`src/rtl/timer_cmp_pkg.sv`:
```
// Shared register map and CTRL/STATUS bit positions for the compare timer.
// Used by the bus decoder here and mirrored by firmware headers.
package timer_cmp_pkg;

   localparam logic [2:0] ADDR_CTRL    = 3'd0;
   localparam logic [2:0] ADDR_STATUS  = 3'd1;
   localparam logic [2:0] ADDR_CMP_LO  = 3'd2;
   localparam logic [2:0] ADDR_CMP_HI  = 3'd3;
   localparam logic [2:0] ADDR_PERIOD  = 3'd4;
   localparam logic [2:0] ADDR_SNAP_LO = 3'd5;
   localparam logic [2:0] ADDR_SNAP_HI = 3'd6;

   localparam int unsigned CTRL_ENABLE_BIT     = 0;
   localparam int unsigned CTRL_AUTORELOAD_BIT = 1;
   localparam int unsigned CTRL_IRQ_EN_BIT     = 2;
   localparam int unsigned STATUS_PENDING_BIT  = 0;

   typedef enum logic {
      ST_IDLE  = 1'b0,
      ST_ARMED = 1'b1
   } state_t;

   function automatic logic [31:0] ctrl_word(input logic en, input logic ar, input logic ie);
      logic [31:0] w;
      w = '0;
      w[CTRL_ENABLE_BIT]     = en;
      w[CTRL_AUTORELOAD_BIT] = ar;
      w[CTRL_IRQ_EN_BIT]     = ie;
      return w;
   endfunction

endpackage

```
`src/rtl/timer_cmp_regs.sv`:
```
// Register file, read mux and coherent count snapshot for timer_cmp.
// CTRL.enable itself lives in the top-level state machine and is read back via armed.
module timer_cmp_regs
   import timer_cmp_pkg::*;
#(
   parameter int unsigned WIDTH    = 36,
   parameter int unsigned PERIOD_W = 32
) (
   input  logic                clk,
   input  logic                reset,
   input  logic [WIDTH-1:0]    count,
   input  logic                wr_en,
   input  logic                rd_en,
   input  logic [2:0]          addr,
   input  logic [31:0]         wdata,
   input  logic                armed,
   input  logic                match,
   input  logic                reload,
   input  logic [WIDTH-1:0]    cmp_reload,
   output logic                ctrl_wr,
   output logic                ctrl_wr_enable,
   output logic                autoreload,
   output logic                irq_en,
   output logic                pending,
   output logic [WIDTH-1:0]    cmp,
   output logic [PERIOD_W-1:0] period,
   output logic [31:0]         rdata,
   output logic                rvalid
);

   localparam int unsigned HI_W = WIDTH - 32;

   logic [HI_W-1:0] snap_hi;
   logic            wr_status, wr_cmp_lo, wr_cmp_hi, wr_period, rd_snap_lo;
   logic [31:0]     rd_mux;

   always_comb begin
      ctrl_wr        = wr_en && (addr == ADDR_CTRL);
      ctrl_wr_enable = wdata[CTRL_ENABLE_BIT];
      wr_status      = wr_en && (addr == ADDR_STATUS);
      wr_cmp_lo      = wr_en && (addr == ADDR_CMP_LO);
      wr_cmp_hi      = wr_en && (addr == ADDR_CMP_HI);
      wr_period      = wr_en && (addr == ADDR_PERIOD);
      rd_snap_lo     = rd_en && (addr == ADDR_SNAP_LO);
   end

   always_comb begin
      rd_mux = '0;
      case (addr)
         ADDR_CTRL:    rd_mux = ctrl_word(armed, autoreload, irq_en);
         ADDR_STATUS:  rd_mux[STATUS_PENDING_BIT] = pending;
         ADDR_CMP_LO:  rd_mux = cmp[31:0];
         ADDR_CMP_HI:  rd_mux = 32'(cmp[WIDTH-1:32]);
         ADDR_PERIOD:  rd_mux = 32'(period);
         ADDR_SNAP_LO: rd_mux = count[31:0];
         ADDR_SNAP_HI: rd_mux = 32'(snap_hi);
         default:      rd_mux = '0;
      endcase
   end

   always_ff @(posedge clk) begin
      if (reset) begin
         autoreload <= 1'b0;
         irq_en     <= 1'b0;
         pending    <= 1'b0;
         cmp        <= '0;
         period     <= '0;
         snap_hi    <= '0;
         rdata      <= '0;
         rvalid     <= 1'b0;
      end else begin
         if (ctrl_wr) begin
            autoreload <= wdata[CTRL_AUTORELOAD_BIT];
            irq_en     <= wdata[CTRL_IRQ_EN_BIT];
         end
         // A match in the same cycle as a W1C keeps pending set.
         if (match)
            pending <= 1'b1;
         else if (wr_status && wdata[STATUS_PENDING_BIT])
            pending <= 1'b0;
         // CPU write to either CMP half takes priority over the autoreload step.
         if (wr_cmp_lo)
            cmp[31:0] <= wdata;
         else if (wr_cmp_hi)
            cmp[WIDTH-1:32] <= wdata[HI_W-1:0];
         else if (reload)
            cmp <= cmp_reload;
         if (wr_period)
            period <= wdata[PERIOD_W-1:0];
         if (rd_snap_lo)
            snap_hi <= count[WIDTH-1:32];
         rvalid <= rd_en;
         rdata  <= rd_en ? rd_mux : '0;
      end
   end

endmodule

```
`src/rtl/timer_cmp.sv`:
```
// Compare timer: matches a free-running count against CMP, with one-shot or
// periodic autoreload operation and a level interrupt.
module timer_cmp
   import timer_cmp_pkg::*;
#(
   parameter int unsigned WIDTH    = 36,
   parameter int unsigned PERIOD_W = 32
) (
   input  logic             clk,
   input  logic             reset,
   input  logic [WIDTH-1:0] count,
   input  logic             wr_en,
   input  logic             rd_en,
   input  logic [2:0]       addr,
   input  logic [31:0]      wdata,
   output logic [31:0]      rdata,
   output logic             rvalid,
   output logic             irq
);

   state_t                state;
   logic                  armed, match, reload;
   logic                  ctrl_wr, ctrl_wr_enable;
   logic                  autoreload, irq_en, pending;
   logic [WIDTH-1:0]      cmp, cmp_reload;
   logic [PERIOD_W-1:0]   period;

   always_comb begin
      armed      = (state == ST_ARMED);
      match      = armed && (count == cmp);
      reload     = match && autoreload;
      cmp_reload = cmp + WIDTH'(period);
      irq        = pending && irq_en;
   end

   // An explicit CTRL write in the match cycle overrides the one-shot disarm.
   always_ff @(posedge clk) begin
      if (reset)
         state <= ST_IDLE;
      else if (ctrl_wr)
         state <= ctrl_wr_enable ? ST_ARMED : ST_IDLE;
      else if (match && !autoreload)
         state <= ST_IDLE;
   end

   timer_cmp_regs #(
      .WIDTH    (WIDTH),
      .PERIOD_W (PERIOD_W)
   ) u_regs (
      .clk            (clk),
      .reset          (reset),
      .count          (count),
      .wr_en          (wr_en),
      .rd_en          (rd_en),
      .addr           (addr),
      .wdata          (wdata),
      .armed          (armed),
      .match          (match),
      .reload         (reload),
      .cmp_reload     (cmp_reload),
      .ctrl_wr        (ctrl_wr),
      .ctrl_wr_enable (ctrl_wr_enable),
      .autoreload     (autoreload),
      .irq_en         (irq_en),
      .pending        (pending),
      .cmp            (cmp),
      .period         (period),
      .rdata          (rdata),
      .rvalid         (rvalid)
   );

endmodule

```
`config.mk`:
```
export PLATFORM = ihp-sg13g2
export DESIGN_NAME = timer_cmp
export DESIGN_NICKNAME = d
export VERILOG_FILES = /design/src/rtl/timer_cmp_pkg.sv /design/src/rtl/timer_cmp_regs.sv /design/src/rtl/timer_cmp.sv
export SDC_FILE = /design/constraint.sdc
export NUM_CORES = 1
export LEC_CHECK = 0
export BUFFER_PORTS_ARGS = -buffer_cell sg13g2_buf_1
export CAP_MARGIN = 15
export CORE_ASPECT_RATIO = 0.9
export CORE_MARGIN = 20
export CORE_UTILIZATION = 60
export DETAILED_ROUTE_END_ITERATION = 10
export PLACE_DENSITY = 0.83
export SLEW_MARGIN = 20
export SYNTH_ARGS = -nofsm -noshare
export SYNTH_HDL_FRONTEND = slang
export SYNTH_SLANG_ARGS = --single-unit
export TNS_END_PERCENT = 1
```
`constraint.sdc`:
```
create_clock -name clk -period 2.7 [get_ports clk]
set_input_delay 0.54 -clock clk [delete_from_list [all_inputs] [get_ports clk]]
set_output_delay 0.54 -clock clk [all_outputs]
set_load 0.005 [all_outputs]
```
### Word-level counts from Yosys, hierarchy flattened

Cells that the tools add are included.
Widths: inputs -> output; s select.

* register bits: 109
* input port bits: 75
* output and inout port bits: 34
* logic and storage cells: 52

* add/subtract/negate cells: 1
* eq/ne operators: 8
* mux-type cells: 11
* bitwise logic cells: 2
* reductions and logical operators: 20

Operator list (count)
* $pmux 31 s6: 1
* $mux 32: 2
* $add 36x32->36: 1
* $eq 36x36->1: 1
* $mux 36: 1
* $logic_and 1x1->1: 11
* $eq 3x3->1 const B: 3
* $reduce_bool 2->1: 4
* $pmux 1 s7: 1
* $eq 3x2->1 const B: 2
* $mux 1: 5
* $mux 4: 1
* $reduce_and 2->1: 2
* $eq 3x1->1 const B: 1
* $logic_not 3->1: 1
* $ne 2x1->1 const B: 1
* $not 1->1: 2
* $reduce_or 2->1: 1
* $logic_not 1->1: 1

### Logic depth before layout (Yosys ltp)

Gate-level depths: netlist (run 1).

* depth in word-level cells: 6
* depth in mapped cells: 14

### By module

A second synthesis (run 1) with hierarchy kept.

* cells, all modules: 1006
* area total of the unflattened synthesis: 14626.2 um2

Modules (own cells, without submodules)
* timer_cmp_regs: times used 1, cells an instance 582, area each 10034.3 um2, sequential area each 5290.8 um2
* timer_cmp: times used 1, cells an instance 424, area each 4591.9 um2, sequential area each 49.0 um2

### Worst setup path before layout (run 1)

Ideal clock, no wire load.

* path kind: input-to-reg
* from: input port count[3]
* to: register u_regs.cmp[24]
* library setup time: 123 ps
* arrival time: 1949 ps
* required time: 2577 ps
* setup slack: 628 ps
* cell stages on the path: 12
* path buffers: 2
* cell sequence: xnor2_1 nand4_1 nor4_1 and4_1 nand4_1 or2_1 a21o_1 buf_1 buf_2 a21o_2 a22oi_1 nor2_2

* longest elaborated chain between the ends: 5

Ends and longest elaborated chain
* from (decl): line timer_cmp.sv:11 `input logic [WIDTH-1:0] count,`
* $eq 36x36->1: line timer_cmp.sv:30 `match = armed && (count == cmp);`
* $logic_and 1x1->1: line timer_cmp.sv:30
* $logic_and 1x1->1: line timer_cmp.sv:31 `reload = match && autoreload;`
* $reduce_bool 2->1 (no source line)
* $reduce_and 2->1 (no source line)
* to (signal assigned): line timer_cmp_regs.sv:83 `cmp[31:0] <= wdata;`
* to (signal, indexed assignment): line timer_cmp_regs.sv:85 `cmp[WIDTH-1:32] <= wdata[HI_W-1:0];`
* to (signal assigned): line timer_cmp_regs.sv:87 `cmp <= cmp_reload;`
* to (decl): line timer_cmp_regs.sv:25 `output logic [WIDTH-1:0] cmp,`

No other way between the ends.
A chain may end at the register's enable or synchronous reset.

### Worst setup path after layout (run 1)

* from: register u_regs.cmp[10]
* to: register u_regs.cmp[31]

* longest elaborated chain between the ends: 5

Ends and longest elaborated chain
* branches (longest 5 deep; another with $add 36x32->36)

Parallel ways; which one is timed is not known. The select of a mux whose other input is x is not followed.

==> impl_metrics.toml, run 1 <==
[finish]
num_antenna_cells = 0
area_growth_pct = 13.46
fin_util = 0.7038
fill_cells = 1184
finalNonFillerCells = 1280
final_cell_mix = "197 x buf_1, 156 x nand2_1, 109 x dfrbpq_1, 109 x tiehi, 99 x nor2_1"
nNetsFinal = 1354
final_common_cell = "buf_1"
drive_gt1_frac = 0.02031

[timing]
post-route-period-util = 0.8730
slew_violations = 0
report.final.hold_viol_count = 0
fin_skew_ns = 0.009820
fin_crit_ns = 2.357
tightest_slew_ns = 0.4426
setup_viol = 0
setup-tns-final_ns = 0
rsz0062_at_grt = "no"
fmax_mhz = 424.3
max-slew-margin-rel = 0.8235
drv_fanout = 1

[clock_network]
cts_tree = "built"
clk_path_buf_depth = 2
cts_hold_buffers = 0
cts_buffers = 17
htreeDepth = 4
cts_root_buffer = "buf_8"
clkTransAtPathRegs_ns = 0.03
cts_sinks = 109
cts_resized = 0
insertion_delay_ns = 0.31
cts_setup_buffers = 0

[place]
io_buffer_count = 108
place_hpwl_mm = 26.85
gp_congestion = 0.5178
place_inst = 1260

[synth]
syn_area_per_cell_um2 = 13.58
synth_top_area_cell = "dfrbpq_1"
synth.top_cell.area_share = 0.3652
synth_cells = 1077
ys_seq_area_frac = 0.3652
ys_ff_latch = 109
synth_area_leaders = "dfrbpq_1 37%, nand2_1 7.7%, a22oi_1 5.3%, buf_1 5.3%, a21oi_1 5.1%"
netlist_area_mm2 = 0.01463
yosysUniqueCellTypes = 37
ys_warn_count = 1

[critical_path]
path_cells = "and2_1 -> a221oi_1 -> and4_1 -> nand4_1 -> nand4_1 -> and2_1 -> o21ai_1 -> o21ai_1 -> xor2_1 -> o21ai_1 -> a221oi_1"
cp_max_fo = 8
crit_slowest_cell = "a221oi_1"
cp_top_family = "simple AND/OR/NAND/NOR gates"
end_kind = "flop"
cp.required_ns = 2.86
path_class = "reg2reg"
r2r_slack_ns = 0.34
max_stage_delay_ns = 0.27
startpoint = "u_regs.cmp[10]"
worstPathArrival_ns = 2.52
critical_path_buf_inv_count = 0
crit_top_cell = "o21ai_1"
critical_path_depth = 11
r2r-end = "u_regs.cmp[31]"
startpoint_type = "flop"
endpoint = "u_regs.cmp[31]"
reg2reg_from = "u_regs.cmp[10]"
reg2reg_depth = 11

[route]
initialDrtViolationCount = 600
first_pass_iters = 5
wl_per_cell_um = 26.03
antenna_left = 0
via_count = 8014
viasPerCell = 6.261
drc = 0
postRouteWirelength_mm = 33.32

[global_routing]
grt_start_max_net_pins = 17
track_usage = 0.1140
grt-ovfl-total = 0
first_global_vias = 7672
antenna_found_initial = 0
grt_first_pass_wirelength_mm = 51.21

[floorplan]
die-area_mm2 = 0.03848
n_tap_cell = 0
core-area_mm2 = 0.02358
initial_core_util = 0.6203
die_width_um = 204.6
pin_count = 109
die_y_um = 188.1
rows = 38

[power_and_ir_drop]
ir_drop_v = 0.009107
power.leakage_uw = 0.5127
p_total_uw = 3907
powerDensity_mw_per_mm2 = 235.4

[status]
outcome = "finished, violations left"
violations = "fanout limit"

[hold_path]
holdCritPathClass = "reg2reg"

[run]
maxCapViolCount = 0
==> worst min path at each step <==
stage	start	endpoint	slack [ns]	depth (start not counted)
floorplan	u_regs.snap_hi[2]	u_regs.snap_hi[2]	0.28	2
global placement	u_regs.snap_hi[3]	u_regs.snap_hi[3]	0.30	2
detailed placement	u_regs.snap_hi[0]	u_regs.snap_hi[0]	0.30	2
CTS	u_regs.snap_hi[0]	u_regs.snap_hi[0]	0.31	2
global route	u_regs.snap_hi[0]	u_regs.snap_hi[0]	0.33	2
finish	u_regs.snap_hi[0]	u_regs.snap_hi[0]	0.31	2
==> cells in the mapped netlist (all sizes together) <==
| cell type | n |
|---|---|
| a21o | 33 |
| o21ai | 79 |
| nor4 | 12 |
| nor3 | 14 |
| tiehi | 1 |
| dfrbpq | 109 |
| xnor2 | 47 |
| mux2 | 24 |
| or2 | 20 |
| and4 | 2 |
| nor2b | 8 |
| or4 | 1 |
| a22oi | 71 |
| nand3b | 6 |
| mux4 | 1 |
| and3 | 9 |
| nand2b | 23 |
| or3 | 2 |
| a21oi | 84 |
| nand2 | 156 |
| nor2 | 100 |
| buf | 126 |
| nand3 | 17 |
| and2 | 25 |
| xor2 | 31 |
| nand4 | 14 |
| a221oi | 24 |
| inv | 38 |
==> per-stage QoR <==
stage | setup WS [ns] | hold WS, ns | cell area, um2
2_1_floorplan | 0.6277 | 0.2831 | 15410
3_3_place_gp | 0.2532 | 0.3024 | 15830
3_5_place_dp | 0.1644 | 0.3048 | 15830
4_1_cts | 0.4057 | 0.3145 | 16590
5_1_grt | 0.2162 | 0.3305 | 16590
6_report | 0.3430 | 0.3105 | 16590
==> cells by family after synthesis <==
logic type                after synthesis  share of synthesized area
and+or+nand+nor                       409                     0.2315
AOI/OAI and AO/OA                     291                     0.2068
buffers and inverters                 164                    0.08623
DFF                                   109                     0.3652
xor gates and xnor gates               78                    0.07742
muxes                                  25                    0.03238
other                                   1                  0.0004963
==> metal layers <==
layer | routed length [um] | GRT usage | vias up | share of wire
Metal1 | - | - | 4034 | -
Metal2 | 16260 | 0.2744 | 3599 | 0.49
Metal5 | 89 | 0 | - | 0.0027
Metal3 | 15040 | 0.1872 | 366 | 0.45
Metal4 | 1923 | 0.003983 | 15 | 0.058
==> registers in the layout (all words and copies together) (netlist names) <==
register           count
u_regs.rvalid          1
u_regs.snap_hi         4
u_regs.rdata          32
u_regs.cmp            36
u_regs.period         32
armed                  1
u_regs.autoreload      1
u_regs.pending         1
u_regs.irq_en          1
==> worst register-to-register path, stage delays in order, from the launching register on <==
cell	delay, ns
dfrbpq_1	0.25
and2_1	0.12
a221oi_1	0.27
and4_1	0.22
nand4_1	0.23
nand4_1	0.16
and2_1	0.18
o21ai_1	0.13
o21ai_1	0.23
xor2_1	0.19
o21ai_1	0.09
a221oi_1	0.15
==> where the power goes <==
| part | switching (uW) | total (uW) | internal [uW] |
|---|---|---|---|
| registers | 28.5 | 2250 | 2230 |
| logic | 180 | 286 | 106 |
| clock network | 475 | 1370 | 892 |
==> final cells by class <==
cell class / count / area [um2] / area share
Inverter: 38 / 208.7 / 0.01257
Tie cell: 109 / 791.1 / 0.04767
Clock inverter: 3 / 16.33 / 0.0009840
Timing Repair Buffer: 201 / 1471 / 0.08867
Clock buffer: 17 / 749.3 / 0.04516
Sequential cell: 109 / 5340 / 0.3218
Multi-Input combinational cell: 803 / 8018 / 0.4832
Note: power is estimated with default switching activity, not from simulation.
==> inputs of run 2 (changes only) <==
--- a/config.mk
+++ b/config.mk
@@ -9,9 +9,8 @@
 export CAP_MARGIN = 15
 export CORE_ASPECT_RATIO = 0.9
 export CORE_MARGIN = 20
-export CORE_UTILIZATION = 60
+export CORE_UTILIZATION = 35
 export DETAILED_ROUTE_END_ITERATION = 10
-export PLACE_DENSITY = 0.83
 export SLEW_MARGIN = 20
 export SYNTH_ARGS = -nofsm -noshare
 export SYNTH_HDL_FRONTEND = slang
==> impl_metrics.toml, run 2 (synthesized netlist as in run 1, its figures left out) <==
[global_routing]
first_global_vias = 7821
grt-ovfl-total = 0
antenna_found_initial = 0
grt_first_pass_wirelength_mm = 54.75
grt_start_max_net_pins = 17
track_usage = 0.08026

[hold_path]
hold_start = "u_regs.snap_hi[3]"
holdCritPathClass = "reg2reg"

[critical_path]
max_stage_delay_ns = 0.29
cp.required_ns = 2.87
worstPathArrival_ns = 2.59
crit_top_cell = "o21ai_1"
startpoint = "u_regs.cmp[10]"
crit_slowest_cell = "o21ai_1"
r2r_slack_ns = 0.28
cp_top_family = "simple AND/OR/NAND/NOR gates"
end_kind = "flop"
cp_max_fo = 8
critical_path_buf_inv_count = 0
reg2reg_from = "u_regs.cmp[10]"
path_cells = "and2_1 -> a221oi_1 -> and4_1 -> nand4_1 -> nand4_1 -> and2_1 -> o21ai_1 -> o21ai_1 -> xor2_1 -> o21ai_1 -> a221oi_1"
startpoint_type = "flop"
path_class = "reg2reg"

[finish]
top_register = "u_regs.cmp"
final_cell_mix = "194 x buf_1, 156 x nand2_1, 109 x dfrbpq_1, 109 x tiehi, 99 x nor2_1"
num_antenna_cells = 0
largest_reg_flops = 36
drive_gt1_frac = 0.02797
area_growth_pct = 13.97
top_regs = "u_regs.cmp x36, u_regs.period x32, u_regs.rdata x32"
fill_cells = 2634
finalNonFillerCells = 1287
nNetsFinal = 1361
multiInputGateArea_mm2 = 0.008018
regArea_mm2 = 0.005340
final_common_cell = "buf_1"

[floorplan]
pin_count = 109
core-area_mm2 = 0.04064
die_width_um = 255.5
n_tap_cell = 0
die_y_um = 233.9
die-area_mm2 = 0.05976
initial_core_util = 0.3599
rows = 50

[timing]
fin_crit_ns = 2.415
drv_fanout = 1
post-route-period-util = 0.8946
slew_violations = 0
rsz0062_at_grt = "no"
fin_skew_ns = 0.004639
setup_viol = 0
report.final.hold_viol_count = 0
tightest_slew_ns = 0.5468
finalWorstSetupSlack_ns = 0.2846
fmax_mhz = 414.0
max-slew-margin-rel = 0.7819
setup-tns-final_ns = 0

[route]
viasPerCell = 6.074
antenna_left = 0
wl_per_cell_um = 28.33
first_pass_iters = 4
initialDrtViolationCount = 586
drc = 0
via_count = 7817
postRouteWirelength_mm = 36.46

[clock_network]
clk_path_buf_depth = 2
cts_setup_buffers = 0
insertion_delay_ns = 0.31
clkTransAtPathRegs_ns = 0.03
htreeDepth = 4
cts_sinks = 109
cts_hold_buffers = 0
cts_root_buffer = "buf_8"
cts_buffers = 17
cts_tree = "built"
cts_resized = 0

[place]
place_inst = 1267
io_buffer_count = 108
gp_congestion = 0.5060
pre_cts_slack_ns = 0.1910
place_hpwl_mm = 29.77

[power_and_ir_drop]
ir_drop_v = 0.007913
p_total_uw = 3941
powerDensity_mw_per_mm2 = 236.4
power.leakage_uw = 1.545

[status]
violations = "fanout limit"
outcome = "finished, violations left"

[run]
maxCapViolCount = 0
## run 2: power by group
part           internal (uW)  switching [uW]
sequential              2230            29.4
clock                    892             499
combinational            108             185
## run 2: through the flow
step,utilization,instance area [um2],hold WS (ns)
2_1_floorplan,-,15410,0.2831
3_3_place_gp,0.3913,15900,0.2992
3_5_place_dp,0.3913,15900,0.3074
4_1_cts,0.4101,16670,0.3172
5_1_grt,0.4101,16670,0.3352
6_report,0.4101,16670,0.3143
## run 2: path summary, 6_finish.rpt
path	end	depth (start not counted)
setup reg to reg	u_regs.cmp[31]	11
hold reg to reg	u_regs.snap_hi[3]	2
setup / recovery	u_regs.cmp[31]	11
hold / removal	u_regs.snap_hi[3]	2
## run 2: worst reg2reg max path, stage delays in order (launching register included)
cell      delay [ns]
dfrbpq_1        0.24
and2_1          0.13
a221oi_1        0.25
and4_1          0.21
nand4_1         0.22
nand4_1         0.18
and2_1          0.19
o21ai_1         0.12
o21ai_1         0.29
xor2_1          0.21
o21ai_1         0.10
a221oi_1        0.15
## run 2: layout make-up
type / count / area share
Clock inverter: 3 / 0.0009796
Tie cell: 109 / 0.04746
Inverter: 38 / 0.01252
Sequential cell: 109 / 0.3203
Clock buffer: 17 / 0.04495
Timing Repair Buffer: 208 / 0.09274
Multi-Input combinational cell: 803 / 0.4810
## run 2: layer usage
| layer | vias to the layer above | wire length, um | global-route usage |
|---|---|---|---|
| Metal5 | - | 0 | 0 |
| Metal4 | 0 | 1243 | 0.001750 |
| Metal3 | 224 | 17310 | 0.1377 |
| Metal2 | 3540 | 17910 | 0.1866 |
| Metal1 | 4053 | - | - |
==> inputs of run 3 (changes only) <==
--- a/config.mk
+++ b/config.mk
@@ -11,6 +11,7 @@
 export CORE_MARGIN = 20
 export CORE_UTILIZATION = 35
 export DETAILED_ROUTE_END_ITERATION = 10
+export MAX_ROUTING_LAYER = Metal4
 export SLEW_MARGIN = 20
 export SYNTH_ARGS = -nofsm -noshare
 export SYNTH_HDL_FRONTEND = slang
==> impl_metrics.toml, run 3 (synthesized netlist as in run 1, its figures left out) <==
[finish]
fill_cells = 2634
top_register = "u_regs.cmp"
final_cell_mix = "194 x buf_1, 156 x nand2_1, 109 x dfrbpq_1, 109 x tiehi, 99 x nor2_1"
largest_reg_flops = 36
num_antenna_cells = 0
fin_util = 0.4101
area_growth_pct = 13.97
regArea_mm2 = 0.005340
drive_gt1_frac = 0.02797
top_regs = "u_regs.cmp x36, u_regs.period x32, u_regs.rdata x32"
final_common_cell = "buf_1"
multiInputGateArea_mm2 = 0.008018
nNetsFinal = 1361

[critical_path]
critical_path_buf_inv_count = 0
crit_slowest_cell = "nor4_1"
startpoint = "u_regs.cmp[15]"
end_kind = "flop"
path_cells = "nor2_1 -> nor4_1 -> and2_1 -> and3_1 -> nand4_1 -> and2_1 -> o21ai_1 -> o21ai_1 -> xor2_1 -> a21o_1 -> a221oi_1"
reg2reg_depth = 11
reg2reg_from = "u_regs.cmp[15]"
endpoint = "u_regs.cmp[31]"
r2r-end = "u_regs.cmp[31]"
max_stage_delay_ns = 0.32
cp.required_ns = 2.87
cp_max_fo = 8
path_class = "reg2reg"
cp_top_family = "simple AND/OR/NAND/NOR gates"
worstPathArrival_ns = 2.60
critical_path_depth = 11
startpoint_type = "flop"
r2r_slack_ns = 0.27

[route]
initialDrtViolationCount = 521
antenna_left = 0
drc = 0
wl_per_cell_um = 28.33
via_count = 7828
first_pass_iters = 5
postRouteWirelength_mm = 36.47
viasPerCell = 6.082

[timing]
setup_viol = 0
slew_violations = 0
tightest_slew_ns = 0.5483
setup-tns-final_ns = 0
report.final.hold_viol_count = 0
fmax_mhz = 411.3
drv_fanout = 1
fin_crit_ns = 2.431
fin_skew_ns = 0.003776
max-slew-margin-rel = 0.7813
finalWorstSetupSlack_ns = 0.2687
hold_ws_ns = 0.3132
post-route-period-util = 0.9005
rsz0062_at_grt = "no"

[global_routing]
track_usage = 0.1113
first_global_vias = 7844
antenna_found_initial = 0
grt_first_pass_wirelength_mm = 54.84
grt-ovfl-total = 0
grt_start_max_net_pins = 17

[floorplan]
initial_core_util = 0.3599
core-area_mm2 = 0.04064
die-area_mm2 = 0.05976
n_tap_cell = 0
pin_count = 109
die_width_um = 255.5
rows = 50
die_y_um = 233.9

[run]
maxCapViolCount = 0

[status]
violations = "fanout limit"
outcome = "finished, violations left"

[clock_network]
cts_root_buffer = "buf_8"
cts_buffers = 17
cts_setup_buffers = 0
clkTransAtPathRegs_ns = 0.03
clk_path_buf_depth = 2
cts_sinks = 109
cts_resized = 0
htreeDepth = 4
cts_tree = "built"
cts_hold_buffers = 0
insertion_delay_ns = 0.31

[place]
pre_cts_slack_ns = 0.1910
place_hpwl_mm = 29.77
io_buffer_count = 108
gp_congestion = 0.6284

[power_and_ir_drop]
powerDensity_mw_per_mm2 = 236.7
power.leakage_uw = 1.545
ir_drop_v = 0.008032

[hold_path]
holdCritPathClass = "reg2reg"
-- run 3: cell counts in the layout (fill, tap and decap cells not counted) --
No cell type changed its count.
-- run 3: worst min-delay path by stage --
stage,from,depth (start not counted),slack (ns),to
floorplan,u_regs.snap_hi[2],2,0.28,u_regs.snap_hi[2]
global placement,u_regs.snap_hi[3],2,0.30,u_regs.snap_hi[3]
detailed placement,u_regs.snap_hi[3],2,0.31,u_regs.snap_hi[3]
CTS,u_regs.snap_hi[3],2,0.32,u_regs.snap_hi[3]
global route,u_regs.snap_hi[0],2,0.34,u_regs.snap_hi[0]
finish,u_regs.snap_hi[3],2,0.31,u_regs.snap_hi[3]
-- run 3: where the power goes --
part           internal (uW)  total, uW  switching [uW]
clock network            893       1400             504
logic                    108        292             183
registers               2230       2260            29.6
total                   3230       3950             717
-- run 3: routing by layer --
| metal | vias up | GRT usage | wire length (um) | share of wire |
|---|---|---|---|---|
| Metal1 | 4051 | - | - | - |
| Metal2 | 3533 | 0.1868 | 17680 | 0.48 |
| Metal3 | 244 | 0.1376 | 17340 | 0.48 |
| Metal4 | 0 | 0.002114 | 1446 | 0.040 |
| Metal5 | - | - | 0 | 0 |
-- run 3: tightest hold or removal path, stage by stage (launching register included) --
cell and delay (ns):
dfrbpq_1 0.18, nand2b_1 0.04, a21oi_1 0.05
-- run 3: final cells by class --
cell class | instances | area share
repair buffers | 208 | 0.09274
clock buffers | 17 | 0.04495
inverters | 38 | 0.01252
clock inverters | 3 | 0.0009796
flip-flops and latches | 109 | 0.3203
tie cells | 109 | 0.04746
multi-input cells | 803 | 0.4810
-- run 3: through the flow --
stage               cells  total power, uW  instance area, um2
finish               1287             3945               16670
global route         1287             4062               16670
CTS                  1287             3962               16670
detailed placement   1267             2564               15900
global placement     1267             2562               15900
floorplan            1185             2452               15410
